$ cat src/rtl/msk_and_ghpc_arb.sv
// ---------------------------------------------------------------------------
// msk_and_ghpc_arb
//   Two requesters share one 2-share masked AND gadget (GHPC-style, one fresh
//   random bit per operation, two register stages). Requests are arbitrated
//   round-robin. Results are queued in order in a small FIFO tagged with the
//   requester index.
//
// Ports
//   clk, rst_n          clock, async active-low reset
//   req_valid[1:0]      request strobe per requester
//   req_ready[1:0]      grant / accept per requester (one-hot or zero)
//   req_ina/req_inb     2-share operands, [2i+1:2i] belongs to requester i
//   rnd_valid, rnd      fresh random bit
//   rnd_ready           random bit consumed (accept strobe)
//   res_valid/res_ready result FIFO handshake
//   res_out[1:0]        2-share AND result of the head entry
//   res_id              requester index of the head entry
//   busy                operation in flight or FIFO non-empty
// ---------------------------------------------------------------------------
module msk_and_ghpc_arb #(
    parameter int DEPTH = 5
) (
    input  logic       clk,
    input  logic       rst_n,
    input  logic [1:0] req_valid,
    output logic [1:0] req_ready,
    input  logic [3:0] req_ina,
    input  logic [3:0] req_inb,
    input  logic       rnd_valid,
    input  logic       rnd,
    output logic       rnd_ready,
    output logic       res_valid,
    input  logic       res_ready,
    output logic [1:0] res_out,
    output logic       res_id,
    output logic       busy
);

    generate
        if (DEPTH < 4 || DEPTH > 8) begin : g_bad_depth
            $error("msk_and_ghpc_arb: DEPTH must be in 4..8");
        end
    endgenerate

    localparam int PW = $clog2(DEPTH);
    localparam int CW = $clog2(DEPTH + 1);

    // pipeline valids: v0 = operand regs, v1 = gadget stage 1, v2 = gadget stage 2
    logic          v0, v1, v2;
    logic          id0, id1, id2;
    logic          pri;            // requester favoured on contention
    logic [CW-1:0] fifo_count;
    logic [PW-1:0] wptr, rptr;

    logic [3:0]    occ;
    logic          space;
    logic [1:0]    grant;
    logic          accept;
    logic          accept_id;
    logic          push, pop;

    // share-separated operand registers
    logic          op_a0, op_a1, op_b0, op_b1, op_r;
    // gadget stage 1 and stage 2 registers
    logic          t00, t01, t10, t11;
    logic          c0, c1;

    logic [1:0]    mem_d  [DEPTH];
    logic          mem_id [DEPTH];

    // Room is reserved for every in-flight operation so the FIFO can never
    // overflow; a same-cycle pop is deliberately not credited.
    always_comb begin
        occ   = 4'(fifo_count) + {3'b000, v0} + {3'b000, v1} + {3'b000, v2};
        space = (occ + 4'd1) <= 4'(DEPTH);
        grant = 2'b00;
        if (rst_n && rnd_valid && space) begin
            if (req_valid == 2'b11) begin
                grant = pri ? 2'b10 : 2'b01;
            end else begin
                grant = req_valid;
            end
        end
    end

    assign req_ready = grant;
    assign accept    = |grant;
    assign accept_id = grant[1];
    assign rnd_ready = accept;

    assign push      = v2;
    assign res_valid = (fifo_count != '0);
    assign pop       = res_valid & res_ready;
    assign busy      = v0 | v1 | v2 | res_valid;

    // gated so the outputs read zero while the FIFO is empty (and in reset)
    assign res_out   = res_valid ? mem_d[rptr]  : 2'b00;
    assign res_id    = res_valid ? mem_id[rptr] : 1'b0;

    // control state
    always_ff @(posedge clk or negedge rst_n) begin
        if (!rst_n) begin
            v0         <= 1'b0;
            v1         <= 1'b0;
            v2         <= 1'b0;
            pri        <= 1'b0;
            fifo_count <= '0;
            wptr       <= '0;
            rptr       <= '0;
        end else begin
            v0 <= accept;
            v1 <= v0;
            v2 <= v1;
            if (accept) begin
                pri <= ~accept_id;
            end
            if (push) begin
                wptr <= (wptr == PW'(DEPTH - 1)) ? '0 : wptr + 1'b1;
            end
            if (pop) begin
                rptr <= (rptr == PW'(DEPTH - 1)) ? '0 : rptr + 1'b1;
            end
            case ({push, pop})
                2'b10:   fifo_count <= fifo_count + 1'b1;
                2'b01:   fifo_count <= fifo_count - 1'b1;
                default: fifo_count <= fifo_count;
            endcase
        end
    end

    // datapath: no reset needed, validity is carried by v0..v2 and fifo_count
    always_ff @(posedge clk) begin
        if (accept) begin
            op_a0 <= accept_id ? req_ina[2] : req_ina[0];
            op_a1 <= accept_id ? req_ina[3] : req_ina[1];
            op_b0 <= accept_id ? req_inb[2] : req_inb[0];
            op_b1 <= accept_id ? req_inb[3] : req_inb[1];
            op_r  <= rnd;
        end
        id0 <= accept_id;
        id1 <= id0;
        id2 <= id1;

        // cross products are refreshed by r before being combined with the
        // same-index product, so no register ever holds both shares of a value
        t00 <= op_a0 & op_b0;
        t01 <= (op_a0 & op_b1) ^ op_r;
        t10 <= (op_a1 & op_b0) ^ op_r;
        t11 <= op_a1 & op_b1;
        c0  <= t00 ^ t01;
        c1  <= t11 ^ t10;

        if (push) begin
            mem_d[wptr]  <= {c1, c0};
            mem_id[wptr] <= id2;
        end
    end

endmodule

$ cat config.mk
export PLATFORM = asap7
export DESIGN_NAME = msk_and_ghpc_arb
export DESIGN_NICKNAME = d
export VERILOG_FILES = /design/src/rtl/msk_and_ghpc_arb.sv
export SDC_FILE = /design/constraint.sdc
export NUM_CORES = 1
export LEC_CHECK = 0
export BUFFER_PORTS_ARGS = -buffer_cell BUFx3_ASAP7_75t_R
export CAP_MARGIN = 20
export CORE_ASPECT_RATIO = 0.7
export CORE_MARGIN = 0.75
export CORE_UTILIZATION = 60
export CORNER = WC
export CTS_CLUSTER_DIAMETER = 30
export DETAILED_ROUTE_END_ITERATION = 6
export PLACE_DENSITY = 0.81
export SETUP_SLACK_MARGIN = 50.0
export SLEW_MARGIN = 20
export SYNTH_ARGS = -nofsm -noshare
export SYNTH_HDL_FRONTEND = slang
export SYNTH_SLANG_ARGS = --single-unit
export TNS_END_PERCENT = 5
$ cat constraint.sdc
# times in ps, capacitances in fF
create_clock -name clk -period 745 [get_ports clk]
set_input_delay 223.5 -clock clk [delete_from_list [all_inputs] [get_ports clk]]
set_output_delay 223.5 -clock clk [all_outputs]
set_load 0.5 [all_outputs]
==> results.py, run 1 <==
metrics = {
    "run_status": {
        "status": "finished, final reports clean",
    },
    "setup_path": {
        "crit_arrival_ps": 457,
        "endpoint_kind": "output pin",
        "crit_path_start_kind": "input pin",
        "worstPathRequired_ps": 522,
        "cp_max_fo": 9,
        "critical_path_class": "input pin to output pin",
    },
    "cts": {
        "clk_pin_slew_ps": 57,
        "cts_buffer_depth": 2,
        "clkLatencyLatePin_ps": 81,
        "cts_tree": "built",
        "numCtsBuffers": 5,
        "root_buffer": "BUFx2",
        "cts_sinks": 42,
        "htree_levels": 2,
    },
    "route": {
        "dr_wl_m3_um": 196,
        "wl_per_cell_um": 1.60,
        "wirelength_m2_um": 210,
        "drt-initial-drc-count": 30,
        "finalWirelength_um": 458,
        "vias": 1906,
        "first_pass_iters": 4,
        "routed-wl-m4_um": 41,
        "vias_per_cell": 6.64,
        "drc": 0,
        "postRouteAntennaNets": 0,
    },
    "die": {
        "row_count": 21,
        "ios": 23,
        "start_util_pct": 61.7,
        "fp.dieH_um": 7.33,
        "core_um2": 47.2,
        "die_w_um": 9.83,
        "design.die.area_um2": 72.0,
    },
    "logic_synthesis": {
        "ys_seq_elements": 42,
        "synth_cells": 203,
        "ys_top_cells_by_count": "29 x DFFHQNx1, 21 x INVx1, 18 x AND2x2, 17 x AO21x1, 15 x AOI21x1",
        "synth_top_area_share_pct": 29.0,
        "synth_area_um2": 29.1,
        "synth.yosys.seq_area_share_pct": 46.0,
        "netlist.top_cell.by_area": "DFFHQNx1",
        "avgSynthCellArea_um2": 0.143,
        "synth.most_common_cell": "DFFHQNx1",
        "synth_area_leaders": "DFFHQNx1 29%, DFFASRHQNx1 17%, AOI21x1 6.0%",
        "ys.flop_type": "DFFHQNx1",
        "yosysWarnings": 1,
        "synth.distinct_cells": 30,
        "async_flop_share_pct": 31.0,
    },
    "global_route": {
        "grt_usage_pct": 8.42,
        "grt_pass1_vias": 1690,
        "grt_pass1_wl_um": 762,
        "grt_max_degree": 14,
        "gr-total-overflow": 0,
    },
    "timing": {
        "min_period_ps": 680,
        "rsz0062_at_grt": "yes",
        "tns_ps": 0,
        "worst_pin_slew_ps": 138,
        "hold_violations": 0,
        "maxSlewViolCount": 0,
        "clock_skew_ps": 8.92,
        "relSlewSlack_pct": 57.0,
        "max_freq_mhz": 1470,
        "finalSetupViolations": 0,
        "whs_ps": 63.9,
        "fin_crit_sh_pct": 91.3,
    },
    "min_path": {
        "min_path_type": "flop to flop",
    },
    "job": {
        "maxCapViolCount": 0,
    },
    "finish": {
        "layout-area-overhead-vs-synth_pct": 15.3,
        "drive_gt1_share_pct": 36.3,
        "diodes": 0,
        "design.final.nets": 259,
    },
    "power_and_ir_drop": {
        "power_leakage_nw": 348,
        "peakVddDrop_mv": 2.67,
        "power_density_nw_per_um2": 7060,
    },
    "place": {
        "place_congestion": 0.559,
        "dp_hpwl_um": 348,
        "port_buffers": 22,
    },
}
[layer usage]
metal,vias up,GRT usage [%],share of wire (%)
M1,761,-,-
M3,108,14.9,43
M2,1021,21.3,46
M7,-,0,0
M4,16,2.74,9.0
M6,0,0,0
M5,0,2.53,2.2
[repair_timing]
item | in CTS | in global routing
resized for setup | 0 | 1
endpoints found under the setup margin | 1 | 2
hold buffers | 0 | 0
hold endpoints to repair | 0 | 0
setup buffers | 2 | 5
[sequential cells by signal (all words and copies together) (netlist names), 3 cells and up]
name and count:
wptr 3, rptr 3, fifo_count 3, mem_d 10, mem_id 5
[placed cells by master (no fill, tap or decap), types with 2 or more instances in the layout]
| master | instances |
|---|---|
| DFFHQNx1 | 29 |
| XOR2x2 | 2 |
| NOR2x1 | 6 |
| XNOR2x2 | 7 |
| AND4x1 | 7 |
| BUFx2 | 15 |
| DFFASRHQNx1 | 13 |
| OR4x1 | 5 |
| AND3x1 | 13 |
| OA31x2 | 2 |
| AOI21x1 | 15 |
| OA222x2 | 2 |
| INVx1 | 21 |
| AND2x2 | 18 |
| AOI211x1 | 2 |
| NAND2x1 | 9 |
| BUFx3 | 22 |
| OA211x2 | 5 |
| OA21x2 | 8 |
| TIEHIx1 | 13 |
| OR3x1 | 3 |
| OR2x2 | 2 |
| AO21x1 | 17 |
[metrics by stage]
step | total power, mW | cells | setup WS (ps) | area, um2 | utilization [%]
after global routing | 0.247 | 287 | 45.8 | 33.6 | 71.2
final | 0.237 | 287 | 64.9 | 33.6 | 71.2
after floorplan | 0.189 | 215 | 123 | 29.6 | -
after detailed placement | 0.201 | 272 | 51.6 | 32.0 | 68.0
after CTS | 0.234 | 282 | 50.7 | 33.1 | 70.3
after global placement | 0.200 | 272 | 54.2 | 32.0 | 68.0
[critical path: stages]
cell     delay (ps)
BUFx3            23
OA211x2          53
OA221x2          61
NAND2x2          40
INVx1            24
BUFx3            30
[power by group]
part	leakage [nW]	switching, mW	internal (mW)	total, mW
registers	122	0.0239	0.0872	0.111
logic	210	0.0357	0.0558	0.0917
clock network	16.6	0.0167	0.0174	0.0341
[path summary, 6_finish.rpt]
kind / slack [ps] / endpoint / cells past startpoint / startpoint
worst max register to register: 365 / rptr[0] / 6 / fifo_count[1]
worst max-delay path: 65 / rnd_ready / 6 / rst_n
worst min-delay path: 64 / id1 / 1 / id0
worst min register to register: 64 / id1 / 1 / id0
max in group asynchronous: 546 / wptr[0] / 2 / rst_n
min in group asynchronous: 161 / fifo_count[2] / 2 / rst_n
[cell families after synthesis]
group / count (synthesis) / share of synthesized area [%]
DFF: 42 / 46.0
AOI/OAI and AO/OA: 55 / 21.9
buffers and inverters: 31 / 6.51
xor gates and xnor gates: 9 / 4.96
and+or+nand+nor: 65 / 20.5
other: 1 / 0.150
[cell type report]
type	instances	area [um2]
clock inverter	1	0.0729
multi-input combinational	129	13.9
inverter	22	1.01
timing repair buffer	31	2.58
clock buffer	7	0.875
tap	42	1.22
fill	249	13.6
sequential	42	13.4
tie	13	0.569
Power figures use the tool's default switching activity.
==> run 2, diff against run 1 <==
--- a/config.mk
+++ b/config.mk
@@ -7,13 +7,16 @@
 export LEC_CHECK = 0
 export BUFFER_PORTS_ARGS = -buffer_cell BUFx3_ASAP7_75t_R
 export CAP_MARGIN = 20
+export CELL_PAD_IN_SITES_DETAIL_PLACEMENT = 1
+export CELL_PAD_IN_SITES_GLOBAL_PLACEMENT = 1
 export CORE_ASPECT_RATIO = 0.7
 export CORE_MARGIN = 0.75
-export CORE_UTILIZATION = 60
+export CORE_UTILIZATION = 51
 export CORNER = WC
 export CTS_CLUSTER_DIAMETER = 30
+export CTS_CLUSTER_SIZE = 16
 export DETAILED_ROUTE_END_ITERATION = 6
-export PLACE_DENSITY = 0.81
+export PLACE_DENSITY = 0.84
 export SETUP_SLACK_MARGIN = 50.0
 export SLEW_MARGIN = 20
 export SYNTH_ARGS = -nofsm -noshare
==> results.py, run 2 (synthesis results as in run 1) <==
metrics = {
    "route": {
        "finalWirelength_um": 504,
        "first_pass_iters": 2,
        "postRouteAntennaNets": 0,
        "drc": 0,
        "drt-initial-drc-count": 73,
        "vias": 1888,
        "wl_per_cell_um": 1.76,
        "vias_per_cell": 6.58,
    },
    "cts": {
        "cts_sinks": 42,
        "cts_buffer_depth": 2,
        "htree_levels": 2,
        "numCtsBuffers": 5,
        "clk_pin_slew_ps": 57,
        "root_buffer": "BUFx2",
        "clkLatencyLatePin_ps": 80,
        "cts_tree": "built",
    },
    "finish": {
        "layout_commonest_cell": "DFFHQNx1",
        "largest_reg_flops": 10,
        "mostFrequentLayoutCells": "29 x DFFHQNx1, 22 x BUFx3, 21 x INVx1",
        "fill_cells": 413,
        "reg_top3": "mem_d: 10 flops, mem_id: 5 flops",
        "design.final.nets": 255,
        "layout-area-overhead-vs-synth_pct": 14.5,
        "diodes": 0,
        "finish.utilization_pct": 59.5,
        "largest-register": "mem_d",
        "drive_gt1_share_pct": 35.3,
    },
    "die": {
        "ios": 23,
        "design.die.area_um2": 82.4,
        "fp.dieH_um": 7.82,
        "die_w_um": 10.5,
        "start_util_pct": 52.0,
        "core_um2": 56.0,
        "row_count": 23,
    },
    "timing": {
        "rsz0062_at_grt": "no",
        "finalSetupViolations": 0,
        "clock_skew_ps": 8.41,
        "worst_pin_slew_ps": 141,
        "hold_violations": 0,
        "tns_ps": 0,
        "relSlewSlack_pct": 56.1,
        "max_freq_mhz": 1470,
        "min_period_ps": 682,
        "maxSlewViolCount": 0,
        "fin_crit_sh_pct": 91.6,
    },
    "setup_path": {
        "reg2reg_depth": 4,
        "critical_path_class": "input pin to output pin",
        "path_buf_inv": 3,
        "crit_path_cell_trace": "BUFx3 -> OA211x2 -> OA221x2 -> NAND2x2 -> INVx1 -> BUFx3",
        "worst_path_most_repeated_cell": "BUFx3",
        "crit_cells": 6,
        "crit_family": "compound AO/OA/AOI/OAI gates",
        "worstReg2RegStart": "fifo_count[0]",
        "worstPathRequired_ps": 522,
        "timing.rr.end": "op_a1",
        "crit_slowest_cell": "OA221x2",
        "endpoint_kind": "output pin",
        "crit_arrival_ps": 459,
        "critPathMaxStageDelay_ps": 62,
        "crit_start": "rst_n",
        "cp_max_fo": 9,
        "rrSetupSlack_ps": 364,
        "endpoint": "rnd_ready",
        "crit_path_start_kind": "input pin",
    },
    "power_and_ir_drop": {
        "power_leakage_nw": 342,
        "power_density_nw_per_um2": 7000,
        "peakVddDrop_mv": 3.30,
    },
    "min_path": {
        "min_path_type": "flop to flop",
    },
    "place": {
        "dp_hpwl_um": 389,
        "port_buffers": 22,
        "place_congestion": 0.532,
    },
    "global_route": {
        "use_m4_pct": 2.65,
        "use_m3_pct": 15.0,
        "grt_pass1_wl_um": 835,
        "gr-total-overflow": 0,
        "grtUsagem2_pct": 19.6,
        "grt_pass1_vias": 1781,
        "grt_usage_pct": 8.12,
        "busiest_layer": "M2",
        "grt_max_degree": 14,
    },
    "job": {
        "maxCapViolCount": 0,
    },
    "run_status": {
        "status": "finished, final reports clean",
    },
}
==> run 2: where the power goes <==
part	internal (mW)	switching, mW
Sequential	0.0872	0.0234
Clock	0.0143	0.0161
Combinational	0.0550	0.0369
Total	0.157	0.0764
==> run 2: how the worst min path moves through the flow <==
stage	endpoint	slack (ps)	start	cells past startpoint
4_1_cts	id1	64	id0	1
3_3_place_gp	id2	63	id1	1
6_report	id1	63	id0	1
3_5_place_dp	id2	64	id1	1
2_1_floorplan	id1	63	id0	1
5_1_grt	id2	65	id1	1
==> run 2: repair_timing <==
action	4_1_cts	5_1_grt
resized for setup	1	0
endpoints found under the setup margin	1	2
hold endpoints to repair	0	0
hold buffers	0	0
setup buffers	1	2
gates cloned	0	0
==> run 2: worst register-to-register path, stage delays in order (launching register included) <==
cell,delay (ps)
DFFASRHQNx1,144
AND2x2,56
OA221x2,78
NAND2x2,42
OA21x2,41
==> run 2: area by class of cell <==
class / instances / area (um2) / area share [%]
Sequential cell: 42 / 13.4 / 40.2
Clock buffer: 8 / 0.816 / 2.45
Multi-Input combinational cell: 129 / 13.9 / 41.6
Inverter: 22 / 1.01 / 3.02
Tap cell: 46 / 1.34 / 4.02
Tie cell: 13 / 0.569 / 1.71
Timing Repair Buffer: 27 / 2.36 / 7.09
==> run 2: routing by layer <==
layer  wire length [um]  up-vias  share of wire [%]
M7                    0        -                  0
M6                    0        0                  0
M5                   14        0                2.8
M4                   42       20                8.3
M3                  230       84                 46
M2                  217     1031                 43
M1                    -      753                  -
==> run 2: stage by stage <==
step / worst slack (ps) / cell area [um2] / cells / hold slack [ps] / power, mW
floorplan: 123 / 29.6 / 215 / 62.6 / 0.189
global placement: 52.7 / 32.2 / 276 / 63.2 / 0.200
detailed placement: 49.5 / 32.2 / 276 / 64.3 / 0.202
CTS: 64.5 / 33.1 / 285 / 63.6 / 0.232
global route: 50.8 / 33.3 / 287 / 65.2 / 0.243
finish: 62.5 / 33.3 / 287 / 62.7 / 0.233
==> run 3, diff against run 2 <==
--- a/config.mk
+++ b/config.mk
@@ -5,18 +5,19 @@
 export SDC_FILE = /design/constraint.sdc
 export NUM_CORES = 1
 export LEC_CHECK = 0
+export ABC_AREA = 1
 export BUFFER_PORTS_ARGS = -buffer_cell BUFx3_ASAP7_75t_R
 export CAP_MARGIN = 20
 export CELL_PAD_IN_SITES_DETAIL_PLACEMENT = 1
 export CELL_PAD_IN_SITES_GLOBAL_PLACEMENT = 1
 export CORE_ASPECT_RATIO = 0.7
 export CORE_MARGIN = 0.75
-export CORE_UTILIZATION = 51
+export CORE_UTILIZATION = 50
 export CORNER = WC
 export CTS_CLUSTER_DIAMETER = 30
 export CTS_CLUSTER_SIZE = 16
 export DETAILED_ROUTE_END_ITERATION = 6
-export PLACE_DENSITY = 0.84
+export PLACE_DENSITY = 0.83
 export SETUP_SLACK_MARGIN = 50.0
 export SLEW_MARGIN = 20
 export SYNTH_ARGS = -nofsm -noshare
==> results.py, run 3 <==
metrics = {
    "run_status": {
        "status": "finished, final reports clean",
    },
    "setup_path": {
        "crit_arrival_ps": 455,
        "crit_path_start_kind": "input pin",
        "critPathMaxStageDelay_ps": 42,
        "crit_slowest_cell": "BUFx3",
        "path_buf_inv": 3,
        "critical_path_class": "input pin to output pin",
        "cp_max_fo": 14,
        "worstPathRequired_ps": 522,
        "crit_family": "buffers and inverters",
        "crit_path_cell_trace": "BUFx3 -> NAND2x1 -> AOI21x1 -> OAI21x1 -> NOR2x2 -> OAI21x1 -> INVx1 -> BUFx3",
        "endpoint_kind": "output pin",
    },
    "power_and_ir_drop": {
        "internal_power_mw": 0.173,
        "peakVddDrop_mv": 3.09,
        "comb_power_share_pct": 41.5,
        "power.switching_mw": 0.0913,
        "switching_share_pct": 34.5,
        "power_leakage_nw": 342,
        "power.share.clock_pct": 14.8,
        "seq_power_share_pct": 43.7,
        "power_density_nw_per_um2": 7890,
    },
    "logic_synthesis": {
        "ys_seq_elements": 42,
        "ys.flop_type": "DFFHQNx1",
        "yosysWarnings": 1,
        "synth_area_um2": 28.7,
        "synth.distinct_cells": 28,
        "ys_top_cells_by_count": "32 x INVx1, 29 x DFFHQNx1, 29 x NOR2x1, 23 x AO21x1, 13 x DFFASRHQNx1",
        "synth_cells": 213,
        "netlist.top_cell.by_area": "DFFHQNx1",
        "synth.most_common_cell": "INVx1",
        "avgSynthCellArea_um2": 0.135,
        "synth.yosys.seq_area_share_pct": 46.6,
        "async_flop_share_pct": 31.0,
        "synth_area_leaders": "DFFHQNx1 29%, DFFASRHQNx1 17%, NOR2x1 8.8%",
        "synth_top_area_share_pct": 29.5,
    },
    "timing": {
        "fin_crit_sh_pct": 91.1,
        "maxSlewViolCount": 0,
        "hold_violations": 0,
        "finalSetupViolations": 0,
        "clock_skew_ps": 8.92,
        "rsz0062_at_grt": "yes",
        "relSlewSlack_pct": 61.7,
        "tns_ps": 0,
        "whs_ps": 57.0,
        "worst_pin_slew_ps": 123,
        "max_freq_mhz": 1470,
        "min_period_ps": 679,
    },
    "route": {
        "first_pass_iters": 2,
        "wl_per_cell_um": 1.56,
        "postRouteAntennaNets": 0,
        "finalWirelength_um": 469,
        "drt-initial-drc-count": 29,
        "vias": 1858,
        "drc": 0,
        "vias_per_cell": 6.17,
    },
    "cts": {
        "numCtsBuffers": 5,
        "clkLatencyLatePin_ps": 82,
        "cts_tree": "built",
        "htree_levels": 2,
        "cts_buffer_depth": 2,
        "cts_sinks": 42,
        "clk_pin_slew_ps": 61,
        "root_buffer": "BUFx2",
    },
    "place": {
        "place_congestion": 0.578,
        "placed_cell_area_um2": 32.2,
        "port_buffers": 22,
        "dp_hpwl_um": 367,
    },
    "die": {
        "start_util_pct": 51.3,
        "core_um2": 56.0,
        "ios": 23,
        "row_count": 23,
        "fp.dieH_um": 7.84,
        "design.die.area_um2": 82.7,
        "die_w_um": 10.6,
    },
    "finish": {
        "finalInstanceArea_um2": 33.5,
        "largest_reg_flops": 10,
        "layout_commonest_cell": "INVx1",
        "mostFrequentLayoutCells": "32 x INVx1, 29 x NOR2x1, 29 x DFFHQNx1",
        "design.final.nets": 269,
        "fill_cells": 421,
        "multi_input_area_um2": 13.1,
        "ff_latch_area_um2": 13.4,
        "reg_top3": "mem_d: 10 flops, mem_id: 5 flops",
        "drive_gt1_share_pct": 24.3,
        "layout-area-overhead-vs-synth_pct": 16.8,
        "diodes": 0,
        "largest-register": "mem_d",
    },
    "min_path": {
        "min_path_type": "flop to flop",
    },
    "global_route": {
        "grt_pass1_vias": 1766,
        "grt_max_degree": 15,
        "grt_pass1_wl_um": 779,
        "grt_usage_pct": 7.62,
        "gr-total-overflow": 0,
    },
    "job": {
        "maxCapViolCount": 0,
    },
}
run 3: area by class of cell:
type | count | share of cell area (%)
sequential | 42 | 39.9
multi-input combinational | 128 | 39.2
timing repair buffer | 27 | 6.83
inverter | 37 | 5.09
tap | 46 | 4.00
clock buffer | 7 | 3.00
tie | 13 | 1.70
clock inverter | 1 | 0.304
run 3: layer usage:
metal / share of wire [%] / GRT usage [%] / routed length (um)
M3: 45 / 14.3 / 213
M6: 0 / 0 / 0
M7: 0 / 0 / 0
M5: 3.6 / 2.37 / 17
M4: 5.8 / 2.65 / 27
M2: 45 / 17.9 / 210
run 3: path summary, 6_finish.rpt:
kind | start | end | slack (ps) | cells past startpoint
worst min register to register | id1 | id2 | 57 | 1
worst min-delay path | id1 | id2 | 57 | 1
max in group asynchronous | rst_n | wptr[2] | 587 | 1
worst max register to register | push | op_a0 | 319 | 8
worst max-delay path | rst_n | rnd_ready | 66 | 8
min in group asynchronous | rst_n | rptr[2] | 126 | 1
run 3: per-stage QoR:
stage	cells	util [%]	total power [mW]	setup WS, ps
6_report	301	59.9	0.265	66.3
2_1_floorplan	225	-	0.208	124
3_5_place_dp	290	57.5	0.227	55.2
5_1_grt	301	59.9	0.276	42.9
4_1_cts	298	59.5	0.265	54.1
3_3_place_gp	290	57.5	0.226	61.8
run 3: cells by family (layout without fill, tap and decap cells):
kind of cell           after synthesis  count (layout)  share of synthesized area [%]
buffers and inverters               42              72                           7.47
flip-flops                          42              42                           46.6
XOR/XNOR                             7               7                           4.01
other                                1              13                          0.152
AND/OR/NAND/NOR                     68              68                           22.2
AO/OA/AOI/OAI                       53              53                           19.5
run 3: power by group through the flow:
stage	clock [mW]	combinational (mW)	sequential [mW]
floorplan	0	0.0972	0.111
global placement	0	0.108	0.118
detailed placement	0	0.109	0.118
CTS	0.0395	0.110	0.116
global route	0.0413	0.116	0.118
finish	0.0391	0.110	0.116
run 3: timing repair:
item                                    in CTS  in global routing
gates resized for setup                      0                  0
setup buffers                                0                  3
endpoints found under the setup margin       0                  3
hold buffers                                 0                  0
